===== config.mk =====
export PLATFORM = asap7
export DESIGN_NAME = coord_bcd_latch
export DESIGN_NICKNAME = d
export VERILOG_FILES = /design/src/rtl/coord_pkg.sv /design/src/rtl/bcd_dabble_step.sv /design/src/rtl/coord_bcd_latch.sv
export SDC_FILE = /design/constraint.sdc
export NUM_CORES = 1
export LEC_CHECK = 0
export ABC_AREA = 0
export BUFFER_PORTS_ARGS = -buffer_cell BUFx2_ASAP7_75t_R
export CAP_MARGIN = 20
export CORE_MARGIN = 0.5
export CORE_UTILIZATION = 35
export CORNER = WC
export CTS_CLUSTER_DIAMETER = 40
export DETAILED_ROUTE_END_ITERATION = 8
export PLACE_DENSITY = 0.61
export SLEW_MARGIN = 30
export SYNTH_ARGS = -nofsm -noshare
export SYNTH_HDL_FRONTEND = slang
export SYNTH_SLANG_ARGS = --single-unit

===== constraint.sdc =====
# times in ps, capacitances in fF
create_clock -name clk -period 1045 [get_ports clk]
set_clock_uncertainty 5 [all_clocks]
set_input_delay 209 -clock clk [delete_from_list [all_inputs] [get_ports clk]]
set_output_delay 209 -clock clk [all_outputs]
set_load 3 [all_outputs]

===== src/rtl/coord_pkg.sv =====
// Shared constants and FSM state type for the coordinate-to-BCD latch.
package coord_pkg;

  localparam int COORD_W_DEF = 10;
  localparam int BCD_W       = 16;
  localparam int DISP_MAX    = 999;
  localparam int N_AXES      = 3;

  typedef enum logic [1:0] {
    IDLE    = 2'd0,
    CONVERT = 2'd1,
    COMMIT  = 2'd2
  } state_t;

endpackage


===== src/rtl/bcd_dabble_step.sv =====
// One double-dabble step: add 3 to every nibble >= 5, then shift left taking bit_i.
module bcd_dabble_step
  import coord_pkg::*;
(
  input  logic [BCD_W-1:0] scratch_i,
  input  logic             bit_i,
  output logic [BCD_W-1:0] scratch_o
);

  logic [BCD_W-1:0] adj;

  for (genvar gi = 0; gi < BCD_W / 4; gi++) begin : g_nib
    assign adj[gi*4 +: 4] = (scratch_i[gi*4 +: 4] >= 4'd5) ? scratch_i[gi*4 +: 4] + 4'd3
                                                           : scratch_i[gi*4 +: 4];
  end

  assign scratch_o = (adj << 1) | {{(BCD_W-1){1'b0}}, bit_i};

endmodule


===== src/rtl/coord_bcd_latch.sv =====
// Captures x/y/z on frame_start, converts them serially to BCD and commits all three at once.
// Optional macro COORD_CLAMP_999_EN clamps captured operands above 999 to 999.
module coord_bcd_latch
  import coord_pkg::*;
#(
  parameter int COORD_W = COORD_W_DEF
) (
  input  logic               clk,
  input  logic               rst,
  input  logic               frame_start,
  input  logic [COORD_W-1:0] x,
  input  logic [COORD_W-1:0] y,
  input  logic [COORD_W-1:0] z,
  output logic [BCD_W-1:0]   x_bcd,
  output logic [BCD_W-1:0]   y_bcd,
  output logic [BCD_W-1:0]   z_bcd,
  output logic               valid,
  output logic               busy,
  output logic               overrun
);

  localparam int                BIT_W    = $clog2(COORD_W);
  localparam logic [BIT_W-1:0] LAST_BIT = BIT_W'(COORD_W - 1);

  state_t             state_q, state_d;
  logic [1:0]         axis_q, axis_d;
  logic [BIT_W-1:0]   bit_q, bit_d;
  logic [COORD_W-1:0] op_q [N_AXES];
  logic [COORD_W-1:0] op_d [N_AXES];
  logic [BCD_W-1:0]   shadow_q [N_AXES];
  logic [BCD_W-1:0]   shadow_d [N_AXES];
  logic [BCD_W-1:0]   scratch_q, scratch_d;
  logic [BCD_W-1:0]   x_bcd_q, x_bcd_d, y_bcd_q, y_bcd_d, z_bcd_q, z_bcd_d;
  logic               valid_q, valid_d, overrun_q, overrun_d;
  logic [COORD_W-1:0] cur_op;
  logic [BCD_W-1:0]   step_out;

  function automatic logic [COORD_W-1:0] capture(input logic [COORD_W-1:0] v);
`ifdef COORD_CLAMP_999_EN
    if (32'(v) > 32'(DISP_MAX)) return COORD_W'(DISP_MAX);
`endif
    return v;
  endfunction

  always_comb begin
    case (axis_q)
      2'd0:    cur_op = op_q[0];
      2'd1:    cur_op = op_q[1];
      default: cur_op = op_q[2];
    endcase
  end

  bcd_dabble_step u_step (
    .scratch_i (scratch_q),
    .bit_i     (cur_op[COORD_W-1]),
    .scratch_o (step_out)
  );

  always_comb begin
    state_d   = state_q;
    axis_d    = axis_q;
    bit_d     = bit_q;
    scratch_d = scratch_q;
    for (int i = 0; i < N_AXES; i++) begin
      op_d[i]     = op_q[i];
      shadow_d[i] = shadow_q[i];
    end
    x_bcd_d   = x_bcd_q;
    y_bcd_d   = y_bcd_q;
    z_bcd_d   = z_bcd_q;
    valid_d   = valid_q;
    overrun_d = overrun_q;

    case (state_q)
      IDLE: begin
        if (frame_start) begin
          op_d[0]   = capture(x);
          op_d[1]   = capture(y);
          op_d[2]   = capture(z);
          axis_d    = 2'd0;
          bit_d     = '0;
          scratch_d = '0;
          state_d   = CONVERT;
        end
      end
      CONVERT: begin
        if (frame_start) overrun_d = 1'b1;
        for (int i = 0; i < N_AXES; i++) begin
          if (axis_q == 2'(i)) op_d[i] = cur_op << 1;
        end
        if (bit_q == LAST_BIT) begin
          for (int i = 0; i < N_AXES; i++) begin
            if (axis_q == 2'(i)) shadow_d[i] = step_out;
          end
          scratch_d = '0;
          bit_d     = '0;
          if (axis_q == 2'(N_AXES - 1)) state_d = COMMIT;
          else                          axis_d  = axis_q + 2'd1;
        end else begin
          scratch_d = step_out;
          bit_d     = bit_q + 1'b1;
        end
      end
      COMMIT: begin
        if (frame_start) overrun_d = 1'b1;
        // The only place the visible digits change, all three together.
        x_bcd_d = shadow_q[0];
        y_bcd_d = shadow_q[1];
        z_bcd_d = shadow_q[2];
        valid_d = 1'b1;
        state_d = IDLE;
      end
      default: state_d = IDLE;
    endcase
  end

  always_ff @(posedge clk or posedge rst) begin
    if (rst) begin
      state_q   <= IDLE;
      axis_q    <= '0;
      bit_q     <= '0;
      scratch_q <= '0;
      for (int i = 0; i < N_AXES; i++) begin
        op_q[i]     <= '0;
        shadow_q[i] <= '0;
      end
      x_bcd_q   <= '0;
      y_bcd_q   <= '0;
      z_bcd_q   <= '0;
      valid_q   <= 1'b0;
      overrun_q <= 1'b0;
    end else begin
      state_q   <= state_d;
      axis_q    <= axis_d;
      bit_q     <= bit_d;
      scratch_q <= scratch_d;
      for (int i = 0; i < N_AXES; i++) begin
        op_q[i]     <= op_d[i];
        shadow_q[i] <= shadow_d[i];
      end
      x_bcd_q   <= x_bcd_d;
      y_bcd_q   <= y_bcd_d;
      z_bcd_q   <= z_bcd_d;
      valid_q   <= valid_d;
      overrun_q <= overrun_d;
    end
  end

  assign x_bcd   = x_bcd_q;
  assign y_bcd   = y_bcd_q;
  assign z_bcd   = z_bcd_q;
  assign valid   = valid_q;
  assign overrun = overrun_q;
  assign busy    = (state_q != IDLE);

endmodule


# After elaboration in Yosys (flattened, before gate mapping)

Cells that the tools add are included.

Bits in registers: 152
Input port bits: 33
Output and inout port bits: 51
Word-level logic and storage cells: 76

$add $sub $neg: 6
Order comparisons: 4
Eq/ne operators: 11
Multiplexer cells: 24
Bitwise operators: 1
Reduce and logical (&&, ||, !) cells: 15

Operator list:

| cell                                                 | number |
|---|---|
| case mux 30 bit (2 select lines)                     | 1 |
| two-way mux 16 bit                                   | 2 |
| case mux 16 bit (2 select lines)                     | 1 |
| two-way mux 10 bit                                   | 3 |
| two-way mux 30 bit                                   | 1 |
| AND reduction 3 bit                                  | 7 |
| two-way mux 4 bit                                    | 5 |
| case mux 10 bit (2 select lines)                     | 1 |
| >= comparator 4 x 3 -> 1 bit (second input constant) | 4 |
| OR 16 x 1 -> 16 bit                                  | 1 |
| adder 4 x 2 -> 4 bit (second input constant)         | 3 |
| two-way mux 2 bit                                    | 6 |
| inequality test 2 bit (second input constant)        | 6 |
| case mux 2 bit (2 select lines)                      | 2 |
| case mux 4 bit (2 select lines)                      | 1 |
| adder 4 x 1 -> 4 bit (second input constant)         | 1 |
| equality test 2 x 1 -> 1 bit (second input constant) | 2 |
| equality test 2 bit (second input constant)          | 2 |
| equality test 4 bit (second input constant)          | 1 |
| zero test 2 bit                                      | 2 |
| AND reduction 2 bit                                  | 2 |
| AND reduction 4 bit                                  | 1 |
| nonzero test 2 bit                                   | 2 |
| adder 3 x 2 -> 3 bit (second input constant)         | 1 |
| other kinds (3)                                      | 3 |

# Longest topological paths before layout

Gate-level depths: netlist of run 1.

Word-level depth: 5
Depth in mapped cells: 6

# Modules after synthesis

From an unflattened synthesis of run 1, not the netlist that was laid out.

Cell total of the unflattened synthesis: 794
Area total of the unflattened synthesis: 113.739 µm²

Modules (own cells, without submodules):

| module          | times used | cells an instance | area an instance (µm²) | seq. area each (µm²) |
|---|---|---|---|---|
| coord_bcd_latch | 1          | 745               | 109.015                | 57.620 |
| bcd_dabble_step | 1          | 49                | 4.724                  | 0.000 |

# Worst setup path after synthesis of run 1

Ideal clock, no wire load.

Path kind: register to output
Start point: register state_q[0]
End point: output port busy
Data arrival time: 240.0 ps
Data required time: 831.0 ps
Setup slack: 591.0 ps
Cell stages (with the launch flop): 4
Path buffers: 2
Path through: DFFASRHQNx1 -> BUFx3 -> BUFx2 -> NAND2x1

Longest elaborated chain between the ends: 1

Ends and longest elaborated chain:

| element                | RTL line               | RTL |
|---|---|---|
| start, declared        | coord_bcd_latch.sv:25  | `state_t state_q, state_d;` |
| start signal, assigned | coord_bcd_latch.sv:133 | `state_q <= state_d;` |
| nonzero test 2 bit     | coord_bcd_latch.sv:154 | `assign busy = (state_q != IDLE);` |
| end, declared          | coord_bcd_latch.sv:18  | `output logic busy,` |

Every way passes these cells.

# Worst setup path in the final report of run 1

Ends and elaborated chain as after synthesis.

==> results of run 1 <==
==> flip-flops by register name (all words and copies together) (netlist names) <==
register,flops
shadow_q,48
bit_q,4
axis_q,2
x_bcd,16
op_q,30
overrun,1
z_bcd,16
y_bcd,16
scratch_q,16
state_q,2
valid,1
==> cell type report <==
| cell class | instances | area (um^2) |
|---|---|---|
| Clock inverter | 15 | 3.40 |
| Multi-Input combinational cell | 391 | 40.0 |
| Clock buffer | 17 | 3.37 |
| Tie cell | 152 | 6.65 |
| Inverter | 138 | 6.17 |
| Tap cell | 128 | 3.73 |
| Timing Repair Buffer | 104 | 8.89 |
| Sequential cell | 152 | 57.6 |
| Fill cell | 1546 | 173 |
==> metrics by stage <==
step           worst slack [ps]  std cells  hold WS, ps  area [um^2]  util [%]
2_1_floorplan               104        886         79.5          115         -
4_1_cts                     380       1093         84.1          129      42.7
5_1_grt                     382       1097         87.1          130      42.9
6_report                    405       1097         83.7          130      42.9
3_5_place_dp                415       1061         84.4          122      40.5
3_3_place_gp                425       1051         84.2          121      39.9
==> cells in the mapped netlist <==
master,n
AND2x2,7
AND2x4,1
AND3x1,17
AND3x2,2
AND4x1,2
AND4x2,1
AO211x2,1
AO21x1,83
AO22x1,13
AO32x1,10
AOI211x1,1
AOI21x1,12
AOI22x1,1
BUFx2,36
BUFx3,8
BUFx4f,5
BUFx6f,4
DFFASRHQNx1,152
INVx1,135
INVx2,2
INVx3,1
NAND2x1,42
NAND2x2,3
NOR2x1,5
NOR3x1,3
OA211x2,2
OA21x2,92
OA33x2,27
OAI21x1,12
OAI22x1,3
OR2x2,5
OR3x1,43
TIEHIx1,1
XNOR2x2,3
==> routing by layer <==
metal,track usage [%],part of all wire (%)
M2,19.7,40
M3,15.9,49
M4,2.39,9.6
M5,1.57,1.5
M6,0,0
M7,0,0
==> power by group <==
group | switching, W | internal [W] | total [W]
sequential | 0.0000303 | 0.000194 | 0.000224
combinational | 0.000138 | 0.000128 | 0.000267
clock | 0.0000639 | 0.0000618 | 0.000126
total | 0.000232 | 0.000384 | 0.000617
==> worst reg2reg max path: cells and delay by family (launching register included) <==
| kind | cells | stage delay (ps) |
|---|---|---|
| buffers and inverters | 4 | 284 |
| DFF | 1 | 149 |
| and+or+nand+nor | 2 | 133 |
| AOI/OAI and AO/OA | 1 | 35 |
==> worst max-delay path by stage <==
stage,start,endpoint,slack (ps),depth (start not counted)
after floorplan,rst,axis_q[0],104,1
after global placement,state_q[1],x_bcd[4],425,4
after detailed placement,state_q[1],x_bcd[8],415,7
after CTS,state_q[0],busy,380,3
after global routing,state_q[0],busy,382,4
final,state_q[0],busy,405,4
==> cells by family (layout without fill, tap and decap cells) <==
kind of cell,count (synthesis),in the layout,synth area share (%)
other cells,1,152,0.0404
buf+inv,191,274,9.78
flops,152,152,53.2
xor+xnor,3,3,0.445
compound gates,257,257,25.4
simple gates,131,131,11.1
==> impl_metrics.env, run 1 <==
export IMPL_synthCells=735
export IMPL_critical_path_class="reg2out"
export IMPL_routed_wl_m4_um=216
export IMPL_clkSinkCount=152
export IMPL_ff2ff_path_depth=7
export IMPL_wl_per_cell_um=2.05
export IMPL_finalSetupViolations=0
export IMPL_crit_path_max_incr_delay_ps=106
export IMPL_timing_rr_end="x_bcd[4]"
export IMPL_vias=7580
export IMPL_dp_hpwl_um=1520
export IMPL_synth_area_per_cell_um2=0.147
export IMPL_drt_first_iter_violations=282
export IMPL_tightest_slew_ps=232
export IMPL_grt_pass1_wl_um=3500
export IMPL_initial_core_util_pct=35.8
export IMPL_cp_slowest_cell="DFFASRHQNx1"
export IMPL_cts_root_buf="BUFx4"
export IMPL_cts_tree="built"
export IMPL_yosysSeqAreaShare_pct=53.2
export IMPL_holdBufCountCts=0
export IMPL_core_um2=302
export IMPL_syn_area_um2=108
export IMPL_end_kind="output pin"
export IMPL_post_cts_resized=0
export IMPL_crit_required_ps=831
export IMPL_viasPerCell=6.91
export IMPL_cp_buffers_inverters=3
export IMPL_grt_pass1_vias=6615
export IMPL_timing_fmax_mhz=1560
export IMPL_synth_seq_cells=152
export IMPL_fin_crit_sh_pct=61.2
export IMPL_yosysWarnings=1
export IMPL_syn_to_final_growth_pct=19.9
export IMPL_die_x_um=18.6
export IMPL_crit_chain="BUFx2, BUFx6f, NAND2x1, BUFx2"
export IMPL_cts_max_path_buffers=2
export IMPL_fin_nets=989
export IMPL_drv_slew=0
export IMPL_rsz0062_at_grt="no"
export IMPL_cts_setup_buffers=0
export IMPL_fin_crit_ps=640
export IMPL_drc=0
export IMPL_num_io_pins=84
export IMPL_tns_ps=0
export IMPL_cp_top_family="buffers and inverters"
export IMPL_numCtsBuffers=17
export IMPL_pwr_density_cell_nw_per_um2=4760
export IMPL_n_antenna_cell=0
export IMPL_min_to="shadow_q[12]"
export IMPL_overflow=0
export IMPL_hp_start="shadow_q[12]"
export IMPL_gp_congestion=0.538
export IMPL_synth_area_leaders="DFFASRHQNx1 (53%), OA21x2 (8.7%), AO21x1 (6.7%), INVx1 (5.5%), OA33x2 (3.6%)"
export IMPL_drive_gt1_share_pct=29.4
export IMPL_grt_max_degree=71
export IMPL_crit_top_cell="BUFx2"
export IMPL_whs_path_depth=1
export IMPL_grt_usage_pct=8.07
export IMPL_ys_types=34
export IMPL_fp_row_count=64
export IMPL_report_final_hold_viol_count=0
export IMPL_synth_area_leader_cell="DFFASRHQNx1"
export IMPL_numPortBuffers=83
export IMPL_leakage_nw=1260
export IMPL_total_power_w=0.000617
export IMPL_slew_limit_headroom_pct=27.7
export IMPL_first_pass_iters=4
export IMPL_wl_m2_um=891
export IMPL_wl_um=2250
export IMPL_maxCapViolations=0
export IMPL_clk_pin_slew_worst_paths_ps=27
export IMPL_hold_class="reg2reg"
export IMPL_die_h_um=18.6
export IMPL_crit_path_start_kind="flop"
export IMPL_reg2reg_from="state_q[1]"
export IMPL_status="finished clean"
export IMPL_worstPathArrival_ps=426
export IMPL_layout_common_cells="DFFASRHQNx1 (152), TIEHIx1 (152), INVx1 (133)"
export IMPL_ir_drop_mv=1.48
export IMPL_clk_latency_ps=127
export IMPL_reg2reg_setup_slack_ps=409
export IMPL_die_area_um2=345
export IMPL_wl_m3_um=1110
export IMPL_crit_path_max_fanout=15
export IMPL_synth_top_cell_area_share_pct=53.2
export IMPL_ant_nets=0
export IMPL_htreeDepth=4
Power figures use the tool's default switching activity.
==> run 2: changes to the inputs <==
==> constraint.sdc (replaced) <==
# times in ps, capacitances in fF
create_clock -name clk -period 640 [get_ports clk]
set_clock_uncertainty 5 [all_clocks]
set_input_delay 128 -clock clk [delete_from_list [all_inputs] [get_ports clk]]
set_output_delay 128 -clock clk [all_outputs]
set_load 3 [all_outputs]
==> run 2 against run 1 <==
Die area stayed put. Routed wire length is 2.4% lower. Sequential share of layout area is 0.69 points higher. Clock power is 55% higher. Critical path depth is 1 lower. Cell count is 0.18% lower. Critical path type unchanged. Count of clock-buffer cells in the layout is 1 higher.
==> impl_metrics.env, run 2 (synthesized netlist as in run 1, its figures left out) <==
export IMPL_status="finished clean"
export IMPL_holdBufCountCts=0
export IMPL_intPower_w=0.000623
export IMPL_timing_fmax_mhz=1950
export IMPL_finish_utilization_pct=42.3
export IMPL_gp_congestion=0.537
export IMPL_grt_pass1_wl_um=3480
export IMPL_fin_crit_sh_pct=80.0
export IMPL_core_um2=302
export IMPL_initial_core_util_pct=35.8
export IMPL_cts_max_path_buffers=2
export IMPL_power_frac_seq_pct=37.0
export IMPL_maxCapViolations=0
export IMPL_fin_crit_ps=512
export IMPL_clk_latency_ps=126
export IMPL_rsz0062_at_grt="no"
export IMPL_cts_tree="built"
export IMPL_slew_limit_headroom_pct=35.5
export IMPL_vias=7399
export IMPL_top_register="shadow_q"
export IMPL_p_sw_w=0.000366
export IMPL_grt_usage_pct=7.99
export IMPL_syn_to_final_growth_pct=18.1
export IMPL_die_area_um2=345
export IMPL_ir_drop_mv=2.12
export IMPL_swShare_pct=36.9
export IMPL_cts_setup_buffers=0
export IMPL_worstPathArrival_ps=379
export IMPL_overflow=0
export IMPL_drive_gt1_share_pct=29.3
export IMPL_drc=0
export IMPL_top_regs="shadow_q: 48 flops, op_q: 30 flops"
export IMPL_end_kind="output pin"
export IMPL_n_antenna_cell=0
export IMPL_reg2reg_setup_slack_ps=145
export IMPL_clk_pin_slew_worst_paths_ps=27
export IMPL_crit_path_start_kind="flop"
export IMPL_dp_hpwl_um=1490
export IMPL_drt_first_iter_violations=322
export IMPL_p_clk_share_pct=19.8
export IMPL_numPortBuffers=83
export IMPL_wl_per_cell_um=2.01
export IMPL_post_cts_resized=0
export IMPL_crit_path_max_fanout=13
export IMPL_pwr_density_cell_nw_per_um2=7740
export IMPL_grt_max_degree=75
export IMPL_cts_root_buf="BUFx4"
export IMPL_hold_class="in2reg"
export IMPL_first_pass_iters=4
export IMPL_grt_pass1_vias=6562
export IMPL_numCtsBuffers=17
export IMPL_fp_row_count=64
export IMPL_die_h_um=18.6
export IMPL_critical_path_class="reg2out"
export IMPL_clkSinkCount=152
export IMPL_drv_slew=0
export IMPL_ant_nets=0
export IMPL_finalSetupViolations=0
export IMPL_htreeDepth=4
export IMPL_leakage_nw=1220
export IMPL_tns_ps=0
export IMPL_largest_reg_flops=48
export IMPL_report_final_hold_viol_count=0
export IMPL_wl_um=2200
export IMPL_num_io_pins=84
export IMPL_layout_common_cells="DFFASRHQNx1 (152), TIEHIx1 (152), INVx1 (133)"
export IMPL_viasPerCell=6.76
export IMPL_crit_required_ps=507
export IMPL_fin_nets=987
export IMPL_tightest_slew_ps=206
export IMPL_die_x_um=18.6
export IMPL_p_comb_share_pct=43.3
[run 2: power groups by stage]
| stage | clock network, W | registers (W) | logic [W] |
|---|---|---|---|
| finish | 0.000195 | 0.000366 | 0.000428 |
| global route | 0.000206 | 0.000371 | 0.000451 |
| CTS | 0.000198 | 0.000366 | 0.000426 |
| detailed placement | 0 | 0.000371 | 0.000425 |
| global placement | 0 | 0.000370 | 0.000420 |
| floorplan | 0 | 0.000362 | 0.000372 |
[run 2: final timing paths]
path | from | end | depth (start not counted)
setup / recovery | state_q[0] | busy | 3
hold / removal | y[0] | op_q[10] | 2
setup reg to reg | state_q[1] | shadow_q[27] | 4
hold reg to reg | shadow_q[36] | shadow_q[36] | 1
max in group asynchronous | rst | x_bcd[5] | 3
min in group asynchronous | rst | op_q[22] | 2
[run 2: critical path: stages (launching register included)]
cell	delay, ps
DFFASRHQNx1	104
BUFx2	71
NAND2x1	30
BUFx2	45
[run 2: cell type report]
cell class,instances,area (um^2)
multi-input combinational,391,40.0
fill,1557,175
clock buffer,18,3.54
tap,128,3.73
clock inverter,14,2.23
timing repair buffer,102,7.89
tie,152,6.65
sequential,152,57.6
inverter,138,6.18
[run 2: metal layers]
layer	routed length [um]	global-route usage, %
M7	0	0
M6	0	0
M5	32	1.62
M4	206	1.98
M3	1070	15.4
M2	890	20.3
[run 2: per-stage QoR]
stage	total power (W)	setup slack (ps)	hold WS, ps	instance area (um^2)	instances
finish	0.000990	128	25.4	128	1095
global route	0.00103	111	18.9	128	1095
CTS	0.000991	75.3	23.8	127	1091
detailed placement	0.000796	145	84.6	122	1059
global placement	0.000790	149	82.4	121	1057
floorplan	0.000733	158	79.5	115	886
==> run 3: changes to the inputs <==
--- a/config.mk
+++ b/config.mk
@@ -5,7 +5,7 @@
 export SDC_FILE = /design/constraint.sdc
 export NUM_CORES = 1
 export LEC_CHECK = 0
-export ABC_AREA = 0
+export ABC_AREA = 1
 export BUFFER_PORTS_ARGS = -buffer_cell BUFx2_ASAP7_75t_R
 export CAP_MARGIN = 20
 export CORE_MARGIN = 0.5
==> constraint.sdc (replaced) <==
# times in ps, capacitances in fF
create_clock -name clk -period 520 [get_ports clk]
set_clock_uncertainty 5 [all_clocks]
set_input_delay 104 -clock clk [delete_from_list [all_inputs] [get_ports clk]]
set_output_delay 104 -clock clk [all_outputs]
set_load 3 [all_outputs]
==> run 3 against run 2 <==
First-iteration DRC count is 44% lower. Largest cell class unchanged. Largest power group unchanged. Count of clock-buffer cells in the layout did not move. Die area grew 5.0%.
==> impl_metrics.env, run 3 <==
export IMPL_routed_wl_m4_um=132
export IMPL_clkSinkCount=152
export IMPL_power_frac_seq_pct=31.9
export IMPL_die_x_um=19.0
export IMPL_wl_m3_um=1100
export IMPL_synth_xor_area_share_pct=1.97
export IMPL_timing_fmax_mhz=2030
export IMPL_yosysWarnings=1
export IMPL_crit_path_start_kind="flop"
export IMPL_p_clk_share_pct=22.5
export IMPL_p_sw_w=0.000510
export IMPL_initial_core_util_pct=35.6
export IMPL_num_io_pins=84
export IMPL_worstPathArrival_ps=600
export IMPL_cts_setup_buffers=0
export IMPL_ir_drop_mv=2.83
export IMPL_crit_path_max_fanout=17
export IMPL_numPortBuffers=83
export IMPL_cts_root_buf="BUFx4"
export IMPL_timing_final_ws_setup_ps=27.7
export IMPL_leakage_nw=1330
export IMPL_synth_area_leader_cell="DFFASRHQNx1"
export IMPL_async_flop_share_pct=100
export IMPL_synth_area_per_cell_um2=0.151
export IMPL_tightest_slew_ps=214
export IMPL_ff2ff_path_depth=5
export IMPL_clk_pin_slew_worst_paths_ps=25
export IMPL_viasPerCell=6.41
export IMPL_place_inst=1108
export IMPL_whs_path_depth=3
export IMPL_finish_utilization_pct=42.7
export IMPL_wl_m2_um=942
export IMPL_syn_area_um2=114
export IMPL_ys_flop_type="DFFASRHQNx1"
export IMPL_wl_per_cell_um=1.91
export IMPL_report_final_hold_viol_count=0
export IMPL_die_area_um2=363
export IMPL_pwr_density_cell_nw_per_um2=8150
export IMPL_grt_max_degree=71
export IMPL_cts_max_path_buffers=2
export IMPL_drv_slew=0
export IMPL_first_pass_iters=4
export IMPL_status="finished clean"
export IMPL_n_antenna_cell=0
export IMPL_dpl_cell_area_um2=129
export IMPL_synth_comb_area_leader="compound AO/OA/AOI/OAI gates"
export IMPL_yosysSeqAreaShare_pct=50.6
export IMPL_die_h_um=19.0
export IMPL_end_kind="flop"
export IMPL_top_register="shadow_q"
export IMPL_core_um2=320
export IMPL_swShare_pct=45.7
export IMPL_syn_to_final_growth_pct=20.2
export IMPL_synth_area_leaders="DFFASRHQNx1 (51%), OAI21x1 (8.4%), AO21x1 (7.7%), NOR2x1 (7.7%), AOI21x1 (4.6%)"
export IMPL_post_place_ws_ps=32.2
export IMPL_htreeDepth=4
export IMPL_fin_crit_ps=492
export IMPL_fin_cells=1163
export IMPL_maxCapViolations=0
export IMPL_tns_ps=0
export IMPL_wl_um=2220
export IMPL_postLayoutCellArea_um2=137
export IMPL_layout_common_cells="DFFASRHQNx1 (152), TIEHIx1 (152), BUFx2 (120)"
export IMPL_crit_required_ps=628
export IMPL_fin_nets=1051
export IMPL_gp_congestion=0.552
export IMPL_overflow=0
export IMPL_dp_hpwl_um=1570
export IMPL_largest_reg_flops=48
export IMPL_fp_row_count=66
export IMPL_drt_first_iter_violations=179
export IMPL_synth_common_cells="DFFASRHQNx1 (152), INVx1 (103), AO21x1 (100), NOR2x1 (100), OAI21x1 (82)"
export IMPL_highest_layer="M5"
export IMPL_synth_top_cell_area_share_pct=50.6
export IMPL_post_cts_resized=0
export IMPL_numCtsBuffers=17
export IMPL_cts_tree="built"
export IMPL_grt_usage_pct=7.71
export IMPL_rsz0062_at_grt="no"
export IMPL_slew_limit_headroom_pct=33.2
export IMPL_top_regs="shadow_q: 48 flops, op_q: 30 flops"
export IMPL_synth_simple_area_share_pct=15.1
export IMPL_intPower_w=0.000605
export IMPL_p_comb_share_pct=45.7
export IMPL_synthCells=757
export IMPL_drive_gt1_share_pct=20.6
export IMPL_clk_latency_ps=128
export IMPL_ys_types=28
export IMPL_ant_nets=0
export IMPL_drc=0
export IMPL_grt_pass1_vias=6627
export IMPL_yosysMostFrequentCell="DFFASRHQNx1"
export IMPL_fin_crit_sh_pct=94.7
export IMPL_vias=7458
export IMPL_finalSetupViolations=0
export IMPL_hold_class="in2reg"
export IMPL_synthAdderAreaFrac_pct=0
export IMPL_grt_pass1_wl_um=3510
export IMPL_synth_seq_cells=152
export IMPL_synth_compound_area_share_pct=24.9
export IMPL_critical_path_class="reg2reg"
==> run 3: changes by cell type after synthesis, moves of 13 or more <==
cell / delta
OR3x1: -43
AND3x1: -17
OA33x2: -27
AOI21x1: +33
OAI21x1: +70
AOI22x1: +20
NOR2x1: +95
INVx1: -32
BUFx2: -13
AO21x1: +17
OA21x2: -88
==> run 3: power by group through the flow <==
stage                     Combinational (W)  Sequential (W)  Clock [W]
after CTS                          0.000512        0.000356   0.000254
after floorplan                    0.000453        0.000350          0
final                              0.000510        0.000356   0.000251
after global placement             0.000506        0.000361          0
after global routing               0.000538        0.000360   0.000263
after detailed placement           0.000509        0.000361          0
==> run 3: critical path, stage by stage, from the launching register on <==
cell and delay (ps):
DFFASRHQNx1 130, BUFx2 71, NAND2x2 62, NOR2x2 78
NAND2x2 96, OAI21x1 34
==> run 3: cell type report <==
type	instances	area, um^2
Clock buffer	18	3.54
Clock inverter	14	2.67
Fill cell	1623	184
Inverter	110	5.10
Multi-Input combinational cell	457	47.8
Sequential cell	152	57.6
Tap cell	132	3.85
Tie cell	152	6.65
Timing Repair Buffer	128	9.68
==> run 3: path summary, 6_finish.rpt <==
check                           slack (ps)      endpoint      start
worst max-delay path                    28     axis_q[0]  axis_q[1]
worst min-delay path                     7      op_q[24]       x[4]
worst max register to register          28     axis_q[0]  axis_q[1]
worst min register to register          76         valid      valid
max in group asynchronous              328  shadow_q[45]        rst
min in group asynchronous                8   shadow_q[3]        rst
==> run 3: logic make-up after synthesis <==
| kind of cell | Yosys count |
|---|---|
| AOI/OAI and AO/OA | 261 |
| and+or+nand+nor | 182 |
| DFF | 152 |
| buffers and inverters | 147 |
| xor gates and xnor gates | 14 |
| other | 1 |
==> run 3: what timing repair did <==
item,in CTS,in global routing
hold endpoints to repair,14,9
hold buffers,14,9
setup endpoints to repair,0,0
==> run 3: through the flow <==
stage	hold WS, ps	total power (W)
after floorplan	72.6	0.000803
after global placement	75.7	0.000867
after detailed placement	75.8	0.000870
after CTS	0.0206	0.00112
after global routing	0.00945	0.00116
final	6.89	0.00112
==> run 3: per-layer routing <==
metal | track usage (%) | up-vias
M3 | 15.1 | 335
M5 | 1.90 | 0
M1 | - | 2801
M2 | 19.0 | 4260
M7 | 0 | -
M6 | 0 | 0
M4 | 1.80 | 62
